==> src/rtl/sobel_pkg.sv <==
// Shared types and constants for the Sobel output packer.
package sobel_pkg;

    typedef enum logic [1:0] {
        IDLE   = 2'd0,
        HDR_W  = 2'd1,
        HDR_H  = 2'd2,
        PIXELS = 2'd3
    } packer_state_t;

    localparam int unsigned PIXEL_BITS   = 8;
    localparam int unsigned SOBEL_BORDER = 2;
    localparam int unsigned COUNT_BITS   = 16;

endpackage

==> src/rtl/sync_fifo.sv <==
// First-word-fall-through synchronous FIFO; rdata shows the head whenever !empty.
module sync_fifo #(
    parameter int unsigned WIDTH = 8,
    parameter int unsigned DEPTH = 16
) (
    input  logic             clk,
    input  logic             rst,
    input  logic             push,
    input  logic             pop,
    input  logic [WIDTH-1:0] wdata,
    output logic [WIDTH-1:0] rdata,
    output logic             full,
    output logic             empty
);

    localparam int unsigned AW = (DEPTH > 1) ? $clog2(DEPTH) : 1;

    logic [WIDTH-1:0] mem [DEPTH];
    logic [AW-1:0]    wr_ptr;
    logic [AW-1:0]    rd_ptr;
    logic [AW:0]      count;
    logic             do_push;
    logic             do_pop;

    assign full    = (count == (AW+1)'(DEPTH));
    assign empty   = (count == '0);
    assign do_push = push && !full;
    assign do_pop  = pop && !empty;
    assign rdata   = mem[rd_ptr];

    always_ff @(posedge clk or posedge rst) begin
        if (rst) begin
            wr_ptr <= '0;
            rd_ptr <= '0;
            count  <= '0;
        end else begin
            if (do_push) wr_ptr <= wr_ptr + AW'(1);
            if (do_pop)  rd_ptr <= rd_ptr + AW'(1);
            case ({do_push, do_pop})
                2'b10:   count <= count + (AW+1)'(1);
                2'b01:   count <= count - (AW+1)'(1);
                default: count <= count;
            endcase
        end
    end

    // Storage needs no reset; pointers define what is valid.
    always_ff @(posedge clk) begin
        if (do_push) mem[wr_ptr] <= wdata;
    end

endmodule

==> src/rtl/sobel_frame_packer.sv <==
// Buffers Sobel output bytes and streams them behind a (width, height) header
// over valid/ready, pulsing frame_done on the last pixel handshake.
module sobel_frame_packer
    import sobel_pkg::*;
#(
    parameter int unsigned DATA_BITS  = 8,
    parameter int unsigned FIFO_DEPTH = 16
) (
    input  logic                  clk,
    input  logic                  rst,
    input  logic                  cfg_valid,
    input  logic [PIXEL_BITS-1:0] cfg_width,
    input  logic [PIXEL_BITS-1:0] cfg_height,
    input  logic [DATA_BITS-1:0]  data_in,
    input  logic                  valid_in,
    output logic                  ready_in,
    output logic [DATA_BITS-1:0]  data_out,
    output logic                  valid_out,
    input  logic                  ready_out,
    output logic                  busy,
    output logic                  frame_done,
    output logic                  overflow
);

    packer_state_t state_q, state_d;

    logic [PIXEL_BITS-1:0] ow_q, oh_q;
    logic [PIXEL_BITS-1:0] cfg_ow, cfg_oh;
    logic [COUNT_BITS-1:0] total_q, cfg_total;
    logic [COUNT_BITS-1:0] rx_count_q, tx_count_q;
    logic                  out_pix_q;

    logic                  cfg_ok, active, rx_room, push;
    logic                  out_free, hs, pix_hs, last_hs;
    logic                  load_hdr, load_pix;
    logic [DATA_BITS-1:0]  hdr_byte;
    logic [DATA_BITS-1:0]  fifo_rdata;
    logic                  fifo_full, fifo_empty;

    assign cfg_ok    = cfg_valid
                    && (cfg_width  >= PIXEL_BITS'(SOBEL_BORDER + 1))
                    && (cfg_height >= PIXEL_BITS'(SOBEL_BORDER + 1));
    assign cfg_ow    = cfg_width  - PIXEL_BITS'(SOBEL_BORDER);
    assign cfg_oh    = cfg_height - PIXEL_BITS'(SOBEL_BORDER);
    assign cfg_total = COUNT_BITS'(cfg_ow) * COUNT_BITS'(cfg_oh);

    // ready_in depends only on registered state, never on ready_out.
    assign active   = (state_q != IDLE);
    assign rx_room  = (rx_count_q < total_q);
    assign ready_in = active && !fifo_full && rx_room;
    assign push     = valid_in && ready_in;

    // Header bytes may still sit in the output register in PIXELS; out_pix_q
    // keeps them out of the pixel count.
    assign out_free = !valid_out || ready_out;
    assign hs       = valid_out && ready_out;
    assign pix_hs   = hs && out_pix_q;
    assign last_hs  = pix_hs && (tx_count_q == total_q - COUNT_BITS'(1));

    sync_fifo #(
        .WIDTH (DATA_BITS),
        .DEPTH (FIFO_DEPTH)
    ) u_fifo (
        .clk   (clk),
        .rst   (rst),
        .push  (push),
        .pop   (load_pix),
        .wdata (data_in),
        .rdata (fifo_rdata),
        .full  (fifo_full),
        .empty (fifo_empty)
    );

    always_ff @(posedge clk or posedge rst) begin
        if (rst) state_q <= IDLE;
        else     state_q <= state_d;
    end

    // Next state, output-register load selection and frame_done.
    always_comb begin
        state_d    = state_q;
        load_hdr   = 1'b0;
        load_pix   = 1'b0;
        hdr_byte   = '0;
        frame_done = 1'b0;
        case (state_q)
            IDLE: begin
                if (cfg_ok) state_d = HDR_W;
            end
            HDR_W: begin
                if (out_free) begin
                    load_hdr = 1'b1;
                    hdr_byte = DATA_BITS'(ow_q);
                    state_d  = HDR_H;
                end
            end
            HDR_H: begin
                if (out_free) begin
                    load_hdr = 1'b1;
                    hdr_byte = DATA_BITS'(oh_q);
                    state_d  = PIXELS;
                end
            end
            PIXELS: begin
                if (last_hs) begin
                    frame_done = 1'b1;
                    state_d    = IDLE;
                end else if (out_free && !fifo_empty) begin
                    load_pix = 1'b1;
                end
            end
            default: state_d = IDLE;
        endcase
    end

    always_ff @(posedge clk or posedge rst) begin
        if (rst) begin
            ow_q       <= '0;
            oh_q       <= '0;
            total_q    <= '0;
            rx_count_q <= '0;
            tx_count_q <= '0;
            overflow   <= 1'b0;
            busy       <= 1'b0;
            data_out   <= '0;
            valid_out  <= 1'b0;
            out_pix_q  <= 1'b0;
        end else begin
            busy <= (state_d != IDLE);
            if (state_q == IDLE && cfg_ok) begin
                ow_q       <= cfg_ow;
                oh_q       <= cfg_oh;
                total_q    <= cfg_total;
                rx_count_q <= '0;
                tx_count_q <= '0;
                overflow   <= 1'b0;
            end else begin
                if (push)   rx_count_q <= rx_count_q + COUNT_BITS'(1);
                if (pix_hs) tx_count_q <= tx_count_q + COUNT_BITS'(1);
                if (active && valid_in && !ready_in && rx_room) overflow <= 1'b1;
            end

            if (load_hdr) begin
                data_out  <= hdr_byte;
                valid_out <= 1'b1;
                out_pix_q <= 1'b0;
            end else if (load_pix) begin
                data_out  <= fifo_rdata;
                valid_out <= 1'b1;
                out_pix_q <= 1'b1;
            end else if (hs) begin
                valid_out <= 1'b0;
                out_pix_q <= 1'b0;
            end
        end
    end

endmodule

==> config.mk <==
export PLATFORM = asap7
export DESIGN_NAME = sobel_frame_packer
export DESIGN_NICKNAME = d
export VERILOG_FILES = /design/src/rtl/sobel_pkg.sv /design/src/rtl/sync_fifo.sv /design/src/rtl/sobel_frame_packer.sv
export SDC_FILE = /design/constraint.sdc
export NUM_CORES = 1
export LEC_CHECK = 0
export ABC_AREA = 1
export ABC_CLOCK_PERIOD_IN_PS = 550
export BUFFER_PORTS_ARGS = -buffer_cell BUFx2_ASAP7_75t_R
export CORE_MARGIN = 1
export CORE_UTILIZATION = 40
export CORNER = BC
export CTS_CLUSTER_SIZE = 30
export DETAILED_ROUTE_END_ITERATION = 16
export GPL_TIMING_DRIVEN = 1
export PLACE_DENSITY_LB_ADDON = 0.25
export SLEW_MARGIN = 30
export SYNTH_ARGS = -nofsm -noshare
export SYNTH_HDL_FRONTEND = slang
export SYNTH_SLANG_ARGS = --single-unit
==> constraint.sdc <==
# times in ps, capacitances in fF
create_clock -name clk -period 550 [get_ports clk]
set_clock_uncertainty 20 [all_clocks]
set_input_delay 27.5 -clock clk [delete_from_list [all_inputs] [get_ports clk]]
set_output_delay 27.5 -clock clk [all_outputs]
set_load 5 [all_outputs]
==> results of run 1 <==
## cell usage after synthesis, drive strengths merged (3+ instances only)
master	number
FA	36
MAJ	6
OA21	61
NOR2	170
AO221	23
AOI221	4
XOR2	70
OA22	5
XNOR2	11
AND3	42
AOI21	28
OA211	14
AO21	177
AND4	8
AND2	48
OAI21	97
INV	295
NOR3	5
DFFASRHQN	91
NAND2	214
AND5	6
AO32	3
OR4	10
DFFHQN	128
BUF	76
AO22	15
OR2	3
OR3	49
NAND3	13
OAI22	3
## registers in the layout, summed over array words and instances (netlist names), 2 cells and up
name and count:
u_fifo.mem 128, rx_count_q 16, total_q 16, tx_count_q 16, data_out 8, oh_q 8, ow_q 8, u_fifo.count 5
u_fifo.rd_ptr 4, u_fifo.wr_ptr 4, state_q 2
## final timing paths
| path | cells past startpoint | end |
|---|---|---|
| max | 22 | total_q[13] |
| max reg2reg | 16 | u_fifo.mem[4][5] |
| min | 7 | out_pix_q |
| min reg2reg | 2 | u_fifo.mem[13][3] |
| min in group asynchronous | 6 | tx_count_q[12] |
| max in group asynchronous | 8 | oh_q[6] |
## repair_timing
item	in CTS	in global routing
setup buffers	0	0
hold buffers	57	5
endpoints found under the hold margin	79	23
## kinds of logic after synthesis
kind of cell	share of synthesized area, %
and+or+nand+nor	25.2
buffers and inverters	9.07
adders and majority gates	3.84
DFF	33.9
other	0.0206
xor gates and xnor gates	6.18
AOI/OAI and AO/OA	21.9
## where the power goes
group	internal, mW	switching, mW	total (mW)
logic	0.994	1.11	2.11
clock network	0.257	0.224	0.481
registers	1.05	0.208	1.26
total	2.30	1.54	3.85
## worst register-to-register path: stages, from the launching register on
cell and delay, ps:
DFFASRHQNx1 61, INVx2 13, NOR2x1 8, MAJx2 21, AO21x1 15, AO22x1 20
NAND2x1 10, AOI21x1 9, OAI21x1 11, AOI21x1 24, NAND2x2 29, NOR2x2 33
NAND2x2 53, INVx3 44, NAND2x1 36, NAND2x1 13, NAND2x1 11
## per-layer routing
layer  up-vias  global-route usage [%]  part of all wire [%]
M1        5632                       -                     -
M2        8153                    22.9                    44
M3         668                    17.2                    47
M4          40                    1.24                   7.5
M5           0                    1.13                   1.3
M6           0                       0                     0
M7           -                       0                     0
## final cells by class
cell class              count  share of cell area [%]
well taps                 168                    2.13
clock inverters             4                   0.253
flip-flops and latches    219                    31.2
tie cells                  91                    1.73
repair buffers            123                    4.23
clock buffers              20                    2.19
inverters                 295                    5.69
multi-input cells        1127                    52.6
==> flow_summary_export.csv, run 1 <==
group,metric,value,unit
run_status,status,"completed",
setup_path,cp.buffers_inverters,7,
placement,place_inst,1959,
cts,cts.repair.resized,0,
cells_and_area,area_growth,8.54,%
cells_and_area,layout_commonest_cell,"INVx1",
power,ir_worst_vdd,3.58,mV
timing,report.final.setup_viol,0,
setup_path,cpMaxStageDelayCell,"FAx1",
placement,post_dp_cell_area,219,um2
cts,cts_buffers,14,
job,max-cap-violations,0,
placement,numPortBuffers,41,
min_path,min_path_type,"input port to flop",
detailed_routing,first_pass_iters,4,
timing,drv_slew,0,
timing,slew_headroom,45.8,%
detailed_routing,routed-wl-m3,2.12,mm
cells_and_area,fillers,2710,
cells_and_area,drive_gt1_share,21.3,%
setup_path,r2r_setup_slack,110,ps
cells_and_area,fin_nets,1936,
detailed_routing,viasPerCell,7.08,
placement,gp_congestion,0.580,
synthesis,ys_ff_latch,219,
cts,cts_sinks,219,
cells_and_area,finish.utilization,44.2,%
cells_and_area,final_cell_mix,"INVx1 (286), NAND2x1 (204), AO21x1 (169)",
setup_path,crit_family,"adder cells",
power,cellLeakagePower,130,nW
detailed_routing,final_antenna_net_count,0,
cells_and_area,multi_input_area,121,um2
setup_path,cp-start-kind,"input port",
synthesis,yosysSeqAreaShare,33.9,%
power,powerDensity,16700,nW/um2
placement,preCtsSetupSlack,12.7,ps
detailed_routing,totalWireLength,4.48,mm
setup_path,slowest_delay,57,ps
timing,rsz0062_at_grt,"false",
synthesis,avgSynthCellArea,0.123,um2
placement,place_hpwl,3.21,mm
timing,hold_viol,0,
detailed_routing,wl_m2,1.96,mm
min_path,holdCritStartpoint,"ready_out",
timing,fin_setup_tns,0,ps
die,dieArea,626,um2
die,die_h,25.0,um
cells_and_area,final_area,230,um2
timing,min_period,496,ps
cts,clk_path_buf_depth,3,
global_routing,grt_pass1_vias,13283,
setup_path,arrival,522,ps
global_routing,track_usage,8.75,%
detailed_routing,wl_m4,335,um
cts,clockRootBuffer,"BUFx8",
detailed_routing,drt_iter0_drc,349,
synthesis,ys.flop_type,"DFFHQNx1",
timing,worst_slew_pin_slew,173,ps
cells_and_area,regArea,71.8,um2
die,die_x,25.0,um
timing,whs,2.35,ps
setup_path,path_cells,"BUFx2 > BUFx2 > BUFx2 > INVx1 > AO21x1 > AND2x2 > INVx1 > NAND2x1 > FAx1 > XOR2x2 > FAx1 > INVx1 > FAx1 > INVx1 > FAx1 > OA211x2 > NOR2x1 > AO21x1 > AND2x2 > AO221x1 > XOR2x2 > AO21x1",
synthesis,synthTopCellsByArea,"DFFHQNx1 (18%), DFFASRHQNx1 (16%), NAND2x1 (8.4%), AO21x1 (7.0%), NOR2x1 (6.6%)",
synthesis,synth_area,212,um2
synthesis,yosysTopAreaCellShare,17.6,%
synthesis,synth_top_area_cell,"DFFHQNx1",
timing,fmax,2020,MHz
timing,setup_ws,54.0,ps
synthesis,synthCells,1718,
power,p_total,3.85,mW
global_routing,grt_max_degree,70,
die,num_io_pins,42,
setup_path,critPathRequiredTime,576,ps
synthesis,yosysUniqueCellTypes,50,
cts,clk_pin_slew,14,ps
global_routing,grt.overflow.total,0,
cts,worstSkewPairLatency,66,ps
setup_path,timing.rr.start,"rx_count_q[0]",
die,floorplan.initialDensity,40.7,%
detailed_routing,drc,0,
synthesis,synthArstFlopShare,41.6,%
die,placementRows,84,
cts,cts_tree,"done",
setup_path,startpoint,"cfg_width[1]",
timing,fin_crit_sh,90.2,%
cells_and_area,final_cells,2047,
setup_path,criticalPathCategory,"input port to flop",
detailed_routing,wire_per_inst,2.19,um
detailed_routing,vias,14493,
die,core,521,um2
setup_path,path_max_fanout,8,
synthesis,yosysWarnings,1,
cells_and_area,diodes,0,
global_routing,grt_pass1_wl,7.05,mm
setup_path,endpoint_kind,"flop",
cts,cts_htree_levels,1,
Power figures use the tool's default switching activity.
==> run 2, diff against run 1 <==
==> constraint.sdc (replaced) <==
# times in ps, capacitances in fF
create_clock -name clk -period 550 [get_ports clk]
set_clock_uncertainty 20 [all_clocks]
set_input_delay 55 -clock clk [delete_from_list [all_inputs] [get_ports clk]]
set_output_delay 55 -clock clk [all_outputs]
set_load 5 [all_outputs]
==> run 2 against run 1 <==
  * First-iteration DRC count down 7.4%
  * Final cell count down 1.5%
  * Critical path type unchanged
  * Highest routed layer unchanged
  * Critical endpoint unchanged
  * Die area unchanged
  * Sequential power about the same
  * Sequential share of layout area up 0.23 points
==> flow_summary_export.csv, run 2 (synthesized netlist as in run 1, its figures left out) <==
group,metric,value,unit
setup_path,criticalPathCategory,"input port to flop",
setup_path,timing.rr.start,"rx_count_q[0]",
die,dieArea,626,um2
power,ir_worst_vdd,4.03,mV
cts,cts_buffers,14,
die,die_h,25.0,um
timing,report.final.setup_viol,0,
cts,clk_pin_slew,14,ps
power,p_clk_share,12.5,%
min_path,hold_end,"u_fifo.mem[3][3]",
cells_and_area,diodes,0,
timing,hold_viol,0,
detailed_routing,wl_m4,324,um
cells_and_area,drive_gt1_share,20.0,%
timing,rsz0062_at_grt,"false",
min_path,holdCritStartpoint,"data_in[3]",
power,switching_share,40.3,%
cells_and_area,final_cell_mix,"INVx1 (286), NAND2x1 (204), AO21x1 (169)",
cells_and_area,area_growth,7.74,%
detailed_routing,drt_iter0_drc,323,
cells_and_area,fillers,2696,
cts,cts_htree_levels,1,
cells_and_area,largest_register_ffs,128,
setup_path,rr_worst_depth,16,
setup_path,endpoint_kind,"flop",
placement,post_dp_cell_area,220,um2
global_routing,grt.overflow.total,0,
power,pwr-share-comb,54.8,%
timing,fmax,2040,MHz
run_status,status,"completed",
setup_path,r2r_end,"u_fifo.mem[4][6]",
timing,min_period,491,ps
timing,fin_crit_sh,89.2,%
detailed_routing,highest_layer,"M5",
detailed_routing,final_antenna_net_count,0,
detailed_routing,first_pass_iters,4,
die,core,521,um2
timing,slew_headroom,45.8,%
global_routing,track_usage,8.65,%
placement,numPortBuffers,41,
detailed_routing,routed-wl-m3,2.07,mm
timing,setup_ws,59.4,ps
cells_and_area,fin_nets,1906,
cells_and_area,largest_register,"u_fifo.mem",
cells_and_area,final_area,228,um2
power,p_sw,1.55,mW
power,powerDensity,16800,nW/um2
cts,cts.repair.resized,0,
timing,worst_slew_pin_slew,173,ps
die,floorplan.initialDensity,40.7,%
setup_path,path_max_fanout,4,
global_routing,grt_pass1_wl,6.95,mm
setup_path,cpMaxStageDelayCell,"FAx1",
setup_path,critPathRequiredTime,577,ps
global_routing,grt_pass1_vias,13030,
min_path,hold_depth,3,
cts,ctsHoldBuffers,19,
job,max-cap-violations,0,
detailed_routing,drc,0,
die,placementRows,84,
detailed_routing,vias,14416,
cells_and_area,multi_input_area,121,um2
cts,worstSkewPairLatency,65,ps
power,power_frac_seq,32.7,%
cells_and_area,final_cells,2017,
cts,cts_sinks,219,
die,die_x,25.0,um
timing,drv_slew,0,
setup_path,arrival,517,ps
setup_path,slowest_delay,46,ps
setup_path,path_cells,"BUFx2 > NOR2x2 > AND2x2 > INVx1 > AND2x2 > NOR2x1 > XOR2x2 > AO32x1 > FAx1 > INVx1 > XOR2x2 > FAx1 > XNOR2x2 > NAND2x1 > OAI21x1 > FAx1 > OA211x2 > NOR2x1 > AO21x1 > AND2x2 > AO221x1 > XOR2x2 > AO21x1",
placement,preCtsSetupSlack,-3.40,ps
power,cellLeakagePower,129,nW
cells_and_area,finish.utilization,43.9,%
placement,place_hpwl,3.19,mm
cts,postCtsSetupBuffers,0,
detailed_routing,wire_per_inst,2.20,um
setup_path,r2r_setup_slack,109,ps
cells_and_area,layout_commonest_cell,"INVx1",
detailed_routing,wl_m2,1.99,mm
placement,place_inst,1969,
detailed_routing,totalWireLength,4.44,mm
cts,clk_path_buf_depth,3,
cells_and_area,regArea,71.8,um2
die,num_io_pins,42,
power,internal_power,2.29,mW
min_path,min_path_type,"input port to flop",
setup_path,cp-start-kind,"input port",
detailed_routing,viasPerCell,7.15,
global_routing,grt_max_degree,70,
cts,cts_tree,"done",
placement,gp_congestion,0.578,
cts,clockRootBuffer,"BUFx8",
[run 2: cell type report]
class	instances	area share [%]
multi-input cells	1127	53.0
flip-flops and latches	219	31.4
inverters	295	5.73
repair buffers	93	3.47
well taps	168	2.14
clock buffers	18	2.10
tie cells	91	1.74
clock inverters	6	0.409
[run 2: power by group through the flow]
stage / sequential [mW] / clock [mW] / combinational (mW)
finish: 1.26 / 0.479 / 2.10
global route: 1.27 / 0.501 / 2.20
CTS: 1.26 / 0.486 / 2.10
detailed placement: 1.27 / 0 / 2.09
global placement: 1.27 / 0 / 2.08
floorplan: 1.22 / 0 / 1.93
[run 2: through the flow]
stage	setup TNS (ps)	hold slack (ps)	power, mW
2_1_floorplan	0	20.4	3.15
3_3_place_gp	0	21.5	3.35
3_5_place_dp	-3.40	21.8	3.36
4_1_cts	0	0.287	3.84
5_1_grt	0	0.683	3.97
6_report	0	2.30	3.84
[run 2: critical path: cells and delay by family]
kind / cells / cell delay [ps]
AOI/OAI and AO/OA: 6 / 115
xor gates and xnor gates: 4 / 115
adders and majority gates: 3 / 102
and+or+nand+nor: 7 / 94
buffers and inverters: 3 / 33
[run 2: worst max path at each step]
stage | end | slack (ps) | start | cells after the start
2_1_floorplan | total_q[13] | 1 | cfg_height[1] | 22
3_3_place_gp | total_q[13] | 2 | cfg_height[2] | 23
3_5_place_dp | total_q[13] | -3 | cfg_height[2] | 23
4_1_cts | total_q[13] | 60 | cfg_height[2] | 23
5_1_grt | total_q[14] | 40 | cfg_width[1] | 24
6_report | total_q[13] | 59 | cfg_height[2] | 23
[run 2: per-layer routing]
| layer | vias to the layer above | global-route usage (%) |
|---|---|---|
| M7 | - | 0 |
| M6 | 0 | 0 |
| M5 | 0 | 1.17 |
| M4 | 49 | 1.22 |
| M3 | 606 | 16.8 |
| M2 | 8190 | 22.9 |
| M1 | 5571 | - |
==> run 3, diff against run 2 <==
--- a/config.mk
+++ b/config.mk
@@ -6,7 +6,7 @@
 export NUM_CORES = 1
 export LEC_CHECK = 0
 export ABC_AREA = 1
-export ABC_CLOCK_PERIOD_IN_PS = 550
+export ABC_CLOCK_PERIOD_IN_PS = 570
 export BUFFER_PORTS_ARGS = -buffer_cell BUFx2_ASAP7_75t_R
 export CORE_MARGIN = 1
 export CORE_UTILIZATION = 40
==> constraint.sdc (replaced) <==
# times in ps, capacitances in fF
create_clock -name clk -period 570 [get_ports clk]
set_clock_uncertainty 20 [all_clocks]
set_input_delay 57 -clock clk [delete_from_list [all_inputs] [get_ports clk]]
set_output_delay 57 -clock clk [all_outputs]
set_load 5 [all_outputs]
==> run 3 against run 2 <==
  * The run now ends with negative hold slack unresolved
  * Critical path depth is the same
  * Die area is the same
  * Cell area shrank 1.1%
  * Register-to-register slack lost 3 ps
  * Total power shrank 4.0%
  * Sequential power shrank 3%
  * Routed wire length grew 0.29%
  * Final cell count shrank 0.94%
  * Critical path type unchanged
==> flow_summary_export.csv, run 3 (synthesized netlist as in run 1, its figures left out) <==
group,metric,value,unit
cells_and_area,largest_register,"u_fifo.mem",
timing,fmax,1970,MHz
die,placementRows,84,
cells_and_area,layout_commonest_cell,"INVx1",
setup_path,path_max_fanout,4,
placement,place_hpwl,3.23,mm
setup_path,critPathRequiredTime,596,ps
detailed_routing,drc,0,
power,switching_share,40.3,%
cts,cts.repair.resized,0,
timing,fin_setup_tns,0,ps
die,die_x,25.0,um
cells_and_area,diodes,0,
global_routing,track_usage,8.65,%
cells_and_area,drive_gt1_share,19.2,%
cells_and_area,finish.utilization,43.4,%
power,powerDensity,16300,nW/um2
cells_and_area,final_cell_mix,"INVx1 (286), NAND2x1 (204), AO21x1 (169)",
timing,hold_viol,1,
power,ir_worst_vdd,3.87,mV
timing,rsz0062_at_grt,"false",
detailed_routing,wire_per_inst,2.23,um
setup_path,cp-start-kind,"input port",
global_routing,grt_max_degree,70,
detailed_routing,drt_iter0_drc,283,
die,core,521,um2
cells_and_area,largest_register_ffs,128,
global_routing,grt_pass1_vias,13116,
job,max-cap-violations,0,
power,cellLeakagePower,127,nW
cts,cts_htree_levels,1,
power,p_total,3.68,mW
cts,postCtsSetupBuffers,0,
timing,drv_slew,0,
power,power_frac_seq,33.0,%
die,num_io_pins,42,
detailed_routing,first_pass_iters,4,
placement,numPortBuffers,41,
detailed_routing,totalWireLength,4.45,mm
power,internal_power,2.20,mW
detailed_routing,viasPerCell,7.19,
global_routing,grt.overflow.total,0,
min_path,holdCritStartpoint,"data_in[0]",
cts,cts_buffers,14,
timing,report.final.setup_viol,0,
power,pwr-share-comb,54.5,%
cells_and_area,fillers,2709,
setup_path,endpoint_kind,"flop",
timing,min_period,507,ps
timing,worst_slew_pin_slew,199,ps
timing,slew_headroom,37.9,%
cells_and_area,fin_nets,1888,
die,floorplan.initialDensity,40.7,%
die,dieArea,626,um2
setup_path,arrival,533,ps
setup_path,criticalPathCategory,"input port to flop",
placement,gp_congestion,0.596,
setup_path,startpoint,"cfg_height[2]",
timing,fin_crit_sh,89.0,%
detailed_routing,vias,14373,
detailed_routing,final_antenna_net_count,0,
cts,clk_path_buf_depth,3,
timing,whs,-0.395,ps
setup_path,timing.rr.start,"total_q[5]",
global_routing,grt_pass1_wl,6.97,mm
cts,clockRootBuffer,"BUFx8",
cells_and_area,area_growth,6.60,%
min_path,min_path_type,"input port to flop",
cts,cts_tree,"done",
power,p_sw,1.48,mW
run_status,failed_checks,"negative hold slack",
cts,cts_sinks,219,
cts,clk_pin_slew,21,ps
run_status,status,"complete, but fails checks",
power,p_clk_share,12.5,%
die,die_h,25.0,um
cts,worstSkewPairLatency,67,ps
==> run 3: per-stage QoR <==
stage / cells / area [um2] / setup WS, ps
after floorplan: 1808 / 216 / 19.4
after global placement: 1960 / 219 / 9.43
after detailed placement: 1960 / 219 / 3.03
after CTS: 1998 / 226 / 65.9
after global routing: 1998 / 226 / 47.0
final: 1998 / 226 / 62.9
==> run 3: area by class of cell <==
type	instances	area [um2]	area share [%]
clock buffer	21	5.02	2.22
tie	91	3.98	1.76
timing repair buffer	75	5.80	2.57
sequential	219	71.8	31.8
multi-input combinational	1127	121	53.5
tap	168	4.90	2.17
inverter	295	13.1	5.79
clock inverter	2	0.423	0.187
==> run 3: path summary, 6_finish.rpt <==
kind                                endpoint  slack, ps  cells after the start
setup / recovery                 total_q[13]         63                     23
hold / removal              u_fifo.mem[3][0]       -0.4                      3
setup reg to reg             u_fifo.count[3]        106                     16
hold reg to reg            u_fifo.mem[13][3]         22                      2
max in group asynchronous         total_q[3]        404                      3
min in group asynchronous     tx_count_q[11]         18                      2
==> run 3: repair_timing <==
item | in CTS | in global routing
endpoints found under the hold margin | 13 | 0
setup endpoints to repair | 0 | 0
hold buffers | 15 | 0
==> run 3: power by group through the flow <==
| stage | sequential (mW) | combinational [mW] | clock [mW] |
|---|---|---|---|
| detailed placement | 1.23 | 2.00 | 0 |
| finish | 1.22 | 2.01 | 0.461 |
| CTS | 1.22 | 2.01 | 0.466 |
| global route | 1.23 | 2.10 | 0.482 |
| global placement | 1.23 | 1.99 | 0 |
| floorplan | 1.18 | 1.87 | 0 |
==> run 3: metal layers <==
| layer | up-vias | global-route usage [%] | wire [um] | part of all wire [%] |
|---|---|---|---|---|
| M5 | 0 | 1.30 | 61 | 1.4 |
| M2 | 8165 | 22.9 | 1980 | 44 |
| M4 | 44 | 1.20 | 331 | 7.4 |
| M6 | 0 | 0 | 0 | 0 |
| M3 | 625 | 16.8 | 2080 | 47 |
| M7 | - | 0 | 0 | 0 |
| M1 | 5539 | - | - | - |
==> run 3: critical path, stage by stage <==
cell and delay [ps]:
BUFx2 15, NOR2x2 14, AND2x2 18, INVx1 5
AND2x2 19, NOR2x1 10, XOR2x2 27, AO32x1 24
FAx1 32, INVx1 14, XOR2x2 29, FAx1 50
XNOR2x2 35, NAND2x1 12, OAI21x1 12, FAx1 23
OA211x2 26, NOR2x1 12, AO21x1 19, AND2x2 16
AO221x1 23, XOR2x2 25, AO21x1 12
